File: src/rtl/core_pkg.sv
// Shared front-end types and constants for the RISC-V core.
// Pure declarations: no latency, no backpressure.
package core_pkg;

  localparam int XLEN = 32;
  localparam logic [XLEN-1:0] NOP_INSTR = 32'h0000_0013;
  localparam logic [XLEN-1:0] PC_STEP   = 32'd4;

  typedef enum logic [1:0] {
    FETCH = 2'd0,
    WAIT  = 2'd1,
    VALID = 2'd2
  } fetch_state_t;

endpackage

File: src/rtl/pc_reg.sv
// Program counter with load enable and a PC+4 / redirect-target next-PC mux.
// Updates one cycle after load_en; no backpressure of its own.
module pc_reg
  import core_pkg::*;
#(
  parameter logic [XLEN-1:0] RESET_PC = '0
) (
  input  logic            clk,
  input  logic            rst,
  input  logic            load_en,
  input  logic            sel_target,
  input  logic [XLEN-1:0] pc_target,
  output logic [XLEN-1:0] pc
);

  logic [XLEN-1:0] pc_next;

  // Target low bits are dropped so the fetch address is always word aligned.
  always_comb begin
    pc_next = pc + PC_STEP;
    if (sel_target) begin
      pc_next = pc_target & ~32'h3;
    end
  end

  always_ff @(posedge clk or negedge rst) begin
    if (!rst) begin
      pc <= RESET_PC;
    end else if (load_en) begin
      pc <= pc_next;
    end
  end

endmodule

File: src/rtl/instr_fetch_stage.sv
// Fetch stage: PC, req/ack instruction-memory fetch, instruction register to decode.
// Best case one instruction per 3 cycles; holds Instr stable while Instr_Ready is low.
module instr_fetch_stage
  import core_pkg::*;
#(
  parameter logic [XLEN-1:0] RESET_PC = 32'h0000_0000,
  parameter int              MAX_WAIT = 16
) (
  input  logic        clk,
  input  logic        rst,
  output logic        IMem_Req,
  output logic [31:0] IMem_Addr,
  input  logic        IMem_Ack,
  input  logic [31:0] IMem_RD,
  input  logic        PCSrc,
  input  logic [31:0] PC_Target,
  input  logic        Instr_Ready,
  output logic        Instr_Valid,
  output logic [31:0] Instr,
  output logic [24:0] Imm_In,
  output logic [31:0] PC_Out,
  output logic [31:0] PCPlus4,
  output logic        Fetch_Err
);

  localparam int CNT_W = $clog2(MAX_WAIT + 1);
  localparam logic [CNT_W-1:0] WAIT_LIMIT = CNT_W'(MAX_WAIT);

  fetch_state_t     state;
  logic [XLEN-1:0]  pc;
  logic [XLEN-1:0]  addr_q;
  logic             flush;
  logic [CNT_W-1:0] wait_cnt;
  logic             pc_load;

  // Redirects always win; otherwise the PC only advances when decode takes the instruction.
  assign pc_load = PCSrc || ((state == VALID) && Instr_Ready);

  pc_reg #(
    .RESET_PC (RESET_PC)
  ) u_pc_reg (
    .clk        (clk),
    .rst        (rst),
    .load_en    (pc_load),
    .sel_target (PCSrc),
    .pc_target  (PC_Target),
    .pc         (pc)
  );

  // In WAIT the address is frozen even if a redirect has already moved the PC.
  assign IMem_Addr = (state == WAIT) ? addr_q : pc;
  assign Imm_In    = Instr[31:7];
  assign PCPlus4   = PC_Out + PC_STEP;

  always_ff @(posedge clk or negedge rst) begin
    if (!rst) begin
      state       <= FETCH;
      IMem_Req    <= 1'b0;
      Instr_Valid <= 1'b0;
      Instr       <= NOP_INSTR;
      PC_Out      <= RESET_PC;
      addr_q      <= RESET_PC;
      flush       <= 1'b0;
      wait_cnt    <= '0;
      Fetch_Err   <= 1'b0;
    end else begin
      case (state)
        FETCH: begin
          // The first cycle out of reset only raises the request.
          IMem_Req <= 1'b1;
          if (IMem_Req && !PCSrc) begin
            state  <= WAIT;
            addr_q <= pc;
          end
        end

        WAIT: begin
          if (IMem_Ack) begin
            wait_cnt <= '0;
            flush    <= 1'b0;
            if (flush || PCSrc) begin
              state <= FETCH;
            end else begin
              Instr       <= IMem_RD;
              PC_Out      <= pc;
              state       <= VALID;
              IMem_Req    <= 1'b0;
              Instr_Valid <= 1'b1;
            end
          end else begin
            if (PCSrc) begin
              flush <= 1'b1;
            end
            if (wait_cnt != WAIT_LIMIT) begin
              wait_cnt <= wait_cnt + CNT_W'(1);
            end
            if (wait_cnt == WAIT_LIMIT - CNT_W'(1)) begin
              Fetch_Err <= 1'b1;
            end
          end
        end

        VALID: begin
          if (PCSrc || Instr_Ready) begin
            state       <= FETCH;
            Instr_Valid <= 1'b0;
            IMem_Req    <= 1'b1;
          end
        end

        default: begin
          state <= FETCH;
        end
      endcase
    end
  end

endmodule

File: config.mk
export PLATFORM = ihp-sg13g2
export DESIGN_NAME = instr_fetch_stage
export DESIGN_NICKNAME = d
export VERILOG_FILES = /design/src/rtl/core_pkg.sv /design/src/rtl/pc_reg.sv /design/src/rtl/instr_fetch_stage.sv
export SDC_FILE = /design/constraint.sdc
export NUM_CORES = 1
export LEC_CHECK = 0
export ABC_AREA = 0
export ABC_CLOCK_PERIOD_IN_PS = 3900
export BUFFER_PORTS_ARGS = -buffer_cell sg13g2_buf_2
export CORE_MARGIN = 24
export CORE_UTILIZATION = 44
export CTS_CLUSTER_DIAMETER = 30
export DETAILED_ROUTE_END_ITERATION = 12
export GPL_TIMING_DRIVEN = 0
export HOLD_SLACK_MARGIN = 0.02
export PLACE_DENSITY = 0.8
export SLEW_MARGIN = 20
export SYNTH_ARGS = -nofsm -noshare
export SYNTH_HDL_FRONTEND = slang
export SYNTH_SLANG_ARGS = --single-unit
File: constraint.sdc
create_clock -name clk -period 3.9 [get_ports clk]
set_input_delay 0.585 -clock clk [delete_from_list [all_inputs] [get_ports clk]]
set_output_delay 0.585 -clock clk [all_outputs]
set_load 0.01 [all_outputs]
==> results.yml, run 1 <==
run_status:
  status: "complete, but fails checks"
  violations: "max-fanout violations"
cells_and_area:
  nets: 1027
  largest_reg_flops: 32
  fin_area_mm2: 0.0161
  drive_gt1_share_pct: 29.3
  num_antenna_cells: 0
  syn2layout_area_growth_pct: 31.6
  top_register: "Instr"
  fill_cells: 1396
yosys:
  synth_common_cells: "133 x dfrbpq_1, 108 x mux2_1, 77 x buf_1, 66 x nand2_1, 49 x o21ai_1"
  ys_types: 30
  synth_top_flop_cell: "dfrbpq_1"
  syn_inst: 638
  yosysTopAreaCellShare_pct: 53.2
  ys_warn_count: 1
  avgSynthCellArea_um2: 19.2
  seq_area_frac_synth_pct: 53.2
  synth.most_common_cell: "dfrbpq_1"
  yosys.area.top_type: "dfrbpq_1"
  syn_area_mm2: 0.0122
  synth-seq-cells: 133
  synth_area_leaders: "dfrbpq_1 53%, mux2_1 16%, buf_1 4.6%"
cts:
  clkTransAtPathRegs_ns: 0.02
  cts_tree: "done"
  clockBufferDepth: 3
  h-tree-depth: 5
  post-cts-setup-buffers: 0
  cts-root-buf: "buf_8"
  numCtsBuffers: 49
  hold_buffers: 0
  cts.sinks: 133
  postCtsResizedCells: 0
  insertion_delay_ns: 0.37
sta:
  clock_skew_ns: 0.0146
  setup_tns_ns: 0
  drv_slew: 0
  fmax_mhz: 396
  post-route-min-period_ns: 2.52
  finalSetupViolCount: 0
  rsz0062_at_grt: "no"
  fanout_violations: 1
  slew_headroom_pct: 82.0
  hold_viol: 0
  worstMarginPinSlew_ns: 0.452
  timing.final.crit_share_pct: 64.7
placed_design:
  placed_area_mm2: 0.0146
  place_hpwl_mm: 24.5
  port_buffers: 214
  globalplace.congestion: 0.587
route:
  first_iter_violations: 314
  first_pass_iters: 4
  via_per_inst: 5.74
  drtAntennaViolNets: 0
  drc: 0
  wl_mm: 30.6
  post_drt_wl_per_cell_um: 31.9
  vias: 5514
global_routing:
  grt_pass1_wl_mm: 44.7
  use_metal2_pct: 22.4
  grt_max_degree: 17
  metal4_usage_pct: 0.106
  grt_util_metal3_pct: 13.5
  grt.total_usage_pct: 8.77
  grt_pass1_vias: 5751
  busiest_layer: "Metal2"
  antenna_found_initial: 0
  grt_overflow: 0
pwr:
  leakagePower_nw: 810
  vdd_drop_max_v: 0.00566
  p_per_area_mw_per_mm2: 388
worst_hold_path:
  whs_path_depth: 2
  hold_class: "register to register"
  hold_start: "addr_q[22]$_DFFE_PN0P_"
  hold_end: "addr_q[22]$_DFFE_PN0P_"
setup_path:
  arrival_ns: 1.94
  rr_endpoint: "PC_Out[2]$_DFFE_PN0P_"
  startpoint_type: "register"
  end_kind: "output pin"
  critPathKind: "register to output pin"
  reg2regPathDepth: 9
  rrSetupSlack_ns: 2.13
  required_ns: 3.31
  critPathMaxFanout: 8
  r2r-start: "state[1]$_DFFE_PN0P_"
floorplan:
  start_util_pct: 45.2
  tap_cells: 0
  num_rows: 43
  io_pins: 225
  fp.dieW_um: 215
  die_area_mm2: 0.0461
  fp.coreArea_mm2: 0.0271
  die_h_um: 215
run:
  drv_cap: 0
[power by group]
part	internal [W]	switching, W
Clock	0.00122	0.000498
Combinational	0.000911	0.000812
Sequential	0.00255	0.000260
[logic make-up after synthesis]
family | Yosys count | share of synthesized area [%]
muxes | 109 | 16.2
DFF | 133 | 53.2
AOI/OAI and AO/OA | 59 | 4.43
and+or+nand+nor | 174 | 13.0
other | 1 | 0.0593
buffers and inverters | 106 | 6.43
xor gates and xnor gates | 56 | 6.64
[layer usage]
metal,vias up,wire length (um)
Metal1,2896,-
Metal2,2510,16500
Metal3,108,13600
Metal4,0,579
Metal5,-,0
[cells in the final DEF (no fill, tap or decap)]
cell type,instances
and2_1,7
tielo,6
and4_1,2
or2_1,2
or4_1,2
buf_2,226
o21ai_1,49
nor2_1,14
dfrbpq_1,133
nor4_1,8
buf_16,16
a21oi_1,8
nor3_2,1
or3_1,2
nand2_1,66
buf_1,127
nor4_2,3
nand2b_1,4
buf_8,34
nand4_1,20
mux2_1,108
mux2_2,1
nor3_1,11
nand3_1,22
nand3b_1,3
a21o_1,2
buf_4,1
xor2_1,20
xnor2_1,36
inv_1,20
and3_1,7
[stage by stage]
stage          hold WS [ns]  setup WS, ns  power, W  instances  utilization [%]
2_1_floorplan         0.263          2.08   0.00367        643                -
3_3_place_gp          0.266          1.42   0.00449        857             52.5
3_5_place_dp          0.276          1.58   0.00456        907             53.9
4_1_cts               0.286          1.30   0.00630        961             59.5
5_1_grt               0.306          1.09   0.00654        961             59.5
6_report              0.284          1.38   0.00625        961             59.5
[worst max-delay path, cell delays in order (launching register included)]
cell      delay [ns]
dfrbpq_1        0.22
nand2b_1        0.13
buf_1           0.15
buf_1           0.30
buf_1           0.20
buf_1           0.26
mux2_1          0.22
buf_2           0.10
[area by class of cell]
| type | instances | area, um^2 | share of cell area [%] |
|---|---|---|---|
| repair buffers | 264 | 2300 | 14.3 |
| clock buffers | 49 | 1500 | 9.34 |
| tie cells | 6 | 43.5 | 0.270 |
| clock inverters | 5 | 27.2 | 0.169 |
| flip-flops and latches | 133 | 6520 | 40.4 |
| plain buffers | 91 | 706 | 4.38 |
| inverters | 15 | 81.6 | 0.507 |
| multi-input cells | 398 | 4930 | 30.6 |
[worst max path at each step]
stage,start,end,slack [ns]
after detailed placement,PCSrc,PC_Out[2]$_DFFE_PN0P_,1.58
after global placement,rst,Instr[18]$_DFFE_PN0P_,1.42
after floorplan,PC_Out[2]$_DFFE_PN0P_,PCPlus4[29],2.08
after CTS,PC_Out[11]$_DFFE_PN0P_,PCPlus4[31],1.30
after global routing,PC_Out[11]$_DFFE_PN0P_,PCPlus4[30],1.09
final,state[1]$_DFFE_PN0P_,IMem_Addr[27],1.38
Power figures use the tool's default switching activity.
==> run 2: changes to the inputs <==
--- a/config.mk
+++ b/config.mk
@@ -6,7 +6,7 @@
 export NUM_CORES = 1
 export LEC_CHECK = 0
 export ABC_AREA = 0
-export ABC_CLOCK_PERIOD_IN_PS = 3900
+export ABC_CLOCK_PERIOD_IN_PS = 2400
 export BUFFER_PORTS_ARGS = -buffer_cell sg13g2_buf_2
 export CORE_MARGIN = 24
 export CORE_UTILIZATION = 44
==> constraint.sdc (replaced) <==
create_clock -name clk -period 2.4 [get_ports clk]
set_input_delay 0.36 -clock clk [delete_from_list [all_inputs] [get_ports clk]]
set_output_delay 0.36 -clock clk [all_outputs]
set_load 0.01 [all_outputs]
==> run 2 against run 1 <==
Final cell count increased by 0.31%. Utilization grew 0.11 points. Worst hold slack got worse by 0.15 ns. Non-clock buffer count rose by 3. Highest routed layer unchanged. Combinational power up 63%. Total power is 62% higher. Critical path depth unchanged. Wire length increased by 0.14%. Clock skew rose by 0.00071 ns. Clock power is 62% higher. First-iteration DRC count down 0.64%. The flow still finishes with violations (max-fanout violations). Sequential power up 62%.
==> results.yml, run 2 (synthesis results as in run 1) <==
placed_design:
  globalplace.congestion: 0.587
  post-place-ws_ns: 0.307
  place_hpwl_mm: 24.5
  port_buffers: 214
  placed_area_mm2: 0.0146
  dp_cells: 907
cts:
  hold_buffers: 0
  numCtsBuffers: 49
  insertion_delay_ns: 0.37
  cts-root-buf: "buf_8"
  h-tree-depth: 5
  clkTransAtPathRegs_ns: 0.02
  cts_tree: "done"
  cts.sinks: 133
  clockBufferDepth: 3
sta:
  timing.final.ws_setup_ns: 0.219
  fanout_violations: 1
  drv_slew: 0
  finalSetupViolCount: 0
  rsz0062_at_grt: "no"
  setup_tns_ns: 0
  slew_headroom_pct: 82.0
  worstMarginPinSlew_ns: 0.450
  clock_skew_ns: 0.0153
  fmax_mhz: 458
  hold_viol: 0
  timing.final.crit_share_pct: 90.9
  post-route-min-period_ns: 2.18
setup_path:
  arrival_ns: 1.82
  critPathKind: "register to output pin"
  critPathMaxFanout: 8
  reg2regPathDepth: 9
  required_ns: 2.04
  startpoint_type: "register"
  end_kind: "output pin"
route:
  first_iter_violations: 312
  first_pass_iters: 4
  post_drt_wl_per_cell_um: 31.8
  drtAntennaViolNets: 0
  vias: 5520
  drc: 0
  wl_mm: 30.7
  via_per_inst: 5.73
global_routing:
  antenna_found_initial: 0
  grt_pass1_wl_mm: 44.7
  grt_pass1_vias: 5751
  grt_overflow: 0
  grt.total_usage_pct: 8.77
  grt_max_degree: 17
floorplan:
  die_area_mm2: 0.0461
  start_util_pct: 45.2
  fp.coreArea_mm2: 0.0271
  io_pins: 225
  die_h_um: 215
  tap_cells: 0
  fp.dieW_um: 215
  num_rows: 43
pwr:
  leakagePower_nw: 808
  vdd_drop_max_v: 0.00920
  p_per_area_mw_per_mm2: 629
run_status:
  status: "complete, but fails checks"
  violations: "max-fanout violations"
cells_and_area:
  final_common_cell: "buf_2"
  largest_reg_flops: 32
  top_register: "Instr"
  syn2layout_area_growth_pct: 31.9
  final_cell_mix: "227 x buf_2, 133 x dfrbpq_1, 128 x buf_1"
  fin_area_mm2: 0.0161
  drive_gt1_share_pct: 29.5
  final_util_pct: 59.6
  nets: 1030
  finalNonFillerCells: 964
  num_antenna_cells: 0
  fill_cells: 1393
worst_hold_path:
  hold_class: "primary input to register"
  whs_path_depth: 2
run:
  drv_cap: 0
==> run 2: changes by cell type in the layout (fill, tap and decap cells not counted) <==
cell   previous run  this run
buf_1           127       128
buf_4             1         2
buf_2           226       227
==> run 2: repair_timing <==
| action | in CTS | in global routing |
|---|---|---|
| gates resized for setup | 0 | 1 |
| endpoints found under the setup margin | 0 | 14 |
| endpoints found under the hold margin | 0 | 0 |
| setup buffers | 0 | 3 |
==> run 2: layout make-up <==
class | instances | area, um^2 | area share (%)
flip-flops and latches | 133 | 6520 | 40.4
tie cells | 6 | 43.5 | 0.270
inverters | 15 | 81.6 | 0.506
repair buffers | 267 | 2340 | 14.5
plain buffers | 91 | 706 | 4.37
clock inverters | 5 | 27.2 | 0.169
multi-input cells | 398 | 4930 | 30.5
clock buffers | 49 | 1500 | 9.32
==> run 2: worst paths after layout <==
kind | from | endpoint | slack (ns)
worst min register to register | addr_q[22]$_DFFE_PN0P_ | addr_q[22]$_DFFE_PN0P_ | 0.28
max in group asynchronous | rst | u_pc_reg.pc[9]$_DFFE_PN0P_ | 1.15
worst min-delay path | IMem_RD[0] | Instr[0]$_DFFE_PN1P_ | 0.13
min in group asynchronous | rst | Instr_Valid$_DFFE_PN0P_ | 0.52
worst max-delay path | state[1]$_DFFE_PN0P_ | IMem_Addr[27] | 0.22
worst max register to register | state[1]$_DFFE_PN0P_ | PC_Out[2]$_DFFE_PN0P_ | 0.63
==> run 2: metal layers <==
metal	GRT usage (%)	vias to the layer above	wire length, um
Metal5	0	-	0
Metal3	13.5	112	13600
Metal2	22.4	2506	16500
Metal1	-	2902	-
Metal4	0.106	0	645
==> run 2: power breakdown <==
group,switching [W],internal [W]
sequential,0.000421,0.00414
clock,0.000810,0.00198
combinational,0.00132,0.00148
==> run 2: metrics by stage <==
step,total power (W),hold WS [ns]
after global placement,0.00729,0.266
after CTS,0.0102,0.118
after detailed placement,0.00742,0.276
final,0.0101,0.129
after global routing,0.0106,0.106
after floorplan,0.00597,0.263
==> run 2: critical path, cell delays in order (launching register included) <==
cell and delay [ns]:
dfrbpq_1 0.22, nand2b_1 0.13, buf_1 0.15, buf_2 0.21
buf_1 0.16, buf_1 0.26, mux2_1 0.22, buf_2 0.10
==> run 3: changes to the inputs <==
--- a/config.mk
+++ b/config.mk
@@ -8,6 +8,7 @@
 export ABC_AREA = 0
 export ABC_CLOCK_PERIOD_IN_PS = 2400
 export BUFFER_PORTS_ARGS = -buffer_cell sg13g2_buf_2
+export CORE_ASPECT_RATIO = 0.6
 export CORE_MARGIN = 24
 export CORE_UTILIZATION = 44
 export CTS_CLUSTER_DIAMETER = 30
==> run 3 against run 2 <==
The run still ends with max-fanout violations unresolved. Non-clock buffer count fell by 4. Via count decreased by 1.2%. Sequential power about the same. Wire length hardly changed.
==> results.yml, run 3 (synthesis results as in run 1) <==
cells_and_area:
  nets: 1026
  syn2layout_area_growth_pct: 31.6
  final_common_cell: "buf_2"
  finalNonFillerCells: 960
  top_register: "Instr"
  final_cell_mix: "227 x buf_2, 133 x dfrbpq_1, 124 x buf_1"
  num_antenna_cells: 0
  drive_gt1_share_pct: 29.6
  fill_cells: 1407
  largest_reg_flops: 32
  fin_area_mm2: 0.0161
run:
  drv_cap: 0
global_routing:
  antenna_found_initial: 0
  grt_max_degree: 17
  grt_pass1_vias: 5895
  grt_pass1_wl_mm: 45.3
  grt_overflow: 0
  grt.total_usage_pct: 8.61
setup_path:
  arrival_ns: 1.82
  required_ns: 2.04
  rr_endpoint: "Instr[1]$_DFFE_PN1P_"
  critPathKind: "register to output pin"
  rrSetupSlack_ns: 0.64
  end_kind: "output pin"
  r2r-start: "state[1]$_DFFE_PN0P_"
  startpoint_type: "register"
  reg2regPathDepth: 9
  crit_path_end: "IMem_Addr[26]"
  critPathMaxFanout: 8
  critPathLaunch: "state[1]$_DFFE_PN0P_"
sta:
  hold_viol: 0
  finalSetupViolCount: 0
  fmax_mhz: 458
  rsz0062_at_grt: "no"
  timing.final.ws_setup_ns: 0.215
  fanout_violations: 1
  worstMarginPinSlew_ns: 0.478
  post-route-min-period_ns: 2.18
  timing.final.crit_share_pct: 91.0
  drv_slew: 0
  setup_tns_ns: 0
  slew_headroom_pct: 80.9
  clock_skew_ns: 0.0131
run_status:
  violations: "max-fanout violations"
  status: "complete, but fails checks"
placed_design:
  placed_area_mm2: 0.0146
  globalplace.congestion: 0.579
  place_hpwl_mm: 24.5
  port_buffers: 214
  dp_cells: 904
  post-place-ws_ns: 0.329
route:
  first_pass_iters: 4
  post_drt_wl_per_cell_um: 31.9
  vias: 5456
  first_iter_violations: 242
  drc: 0
  drtAntennaViolNets: 0
  wl_mm: 30.7
  via_per_inst: 5.68
cts:
  cts_tree: "done"
  hold_buffers: 0
  numCtsBuffers: 49
  insertion_delay_ns: 0.37
  h-tree-depth: 5
  clkTransAtPathRegs_ns: 0.02
  cts-root-buf: "buf_8"
  cts.sinks: 133
  clockBufferDepth: 3
floorplan:
  fp.dieW_um: 263
  die_area_mm2: 0.0467
  io_pins: 225
  tap_cells: 0
  num_rows: 33
  start_util_pct: 45.6
  die_h_um: 177
  fp.coreArea_mm2: 0.0268
worst_hold_path:
  hold_class: "primary input to register"
  whs_path_depth: 2
pwr:
  vdd_drop_max_v: 0.0118
  p_per_area_mw_per_mm2: 629
  leakagePower_nw: 786
  power_w: 0.0101
## run 3: cell count changes in the layout (fill, tap and decap cells not counted), sizes merged
| cell | previous run | this run |
|---|---|---|
| buf | 407 | 403 |
## run 3: final cells by class
class	instances	area, um^2	area share (%)
Tie cell	6	43.5	0.270
Clock buffer	49	1500	9.33
Buffer	91	706	4.38
Timing Repair Buffer	263	2310	14.3
Sequential cell	133	6520	40.4
Clock inverter	5	27.2	0.169
Multi-Input combinational cell	398	4930	30.6
Inverter	15	81.6	0.507
## run 3: worst min-delay path by stage
stage | from | endpoint | slack [ns]
floorplan | u_pc_reg.pc[2]$_DFFE_PN0P_ | PC_Out[2]$_DFFE_PN0P_ | 0.26
global placement | addr_q[29]$_DFFE_PN0P_ | addr_q[29]$_DFFE_PN0P_ | 0.27
detailed placement | addr_q[15]$_DFFE_PN0P_ | addr_q[15]$_DFFE_PN0P_ | 0.28
CTS | PC_Target[14] | u_pc_reg.pc[14]$_DFFE_PN0P_ | 0.12
global route | IMem_RD[0] | Instr[0]$_DFFE_PN1P_ | 0.11
finish | IMem_RD[0] | Instr[0]$_DFFE_PN1P_ | 0.13
## run 3: critical path: stages (launching register included)
cell and delay [ns]:
dfrbpq_1 0.23, nand2b_1 0.13, buf_1 0.13, buf_1 0.26, buf_1 0.22, buf_2 0.20
mux2_1 0.20, buf_2 0.10
## run 3: timing repair
action | in CTS | in global routing
setup buffers | 0 | 2
endpoints found under the setup margin | 0 | 13
resized for setup | 0 | 1
## run 3: routing by layer
metal | up-vias | wire length [um] | global-route usage [%]
Metal1 | 2886 | - | -
Metal2 | 2498 | 15400 | 19.6
Metal3 | 72 | 14800 | 15.2
Metal4 | 0 | 459 | 0.0470
Metal5 | - | 0 | 0
## run 3: report_power, final
part	switching, W	total [W]	internal (W)
clock network	0.000824	0.00280	0.00198
registers	0.000423	0.00456	0.00414
logic	0.00129	0.00277	0.00148
## run 3: through the flow
step           utilization [%]  hold slack [ns]
2_1_floorplan                -            0.263
3_3_place_gp              53.0            0.272
3_5_place_dp              54.3            0.277
4_1_cts                   60.0            0.119
5_1_grt                   60.1            0.111
6_report                  60.1            0.130
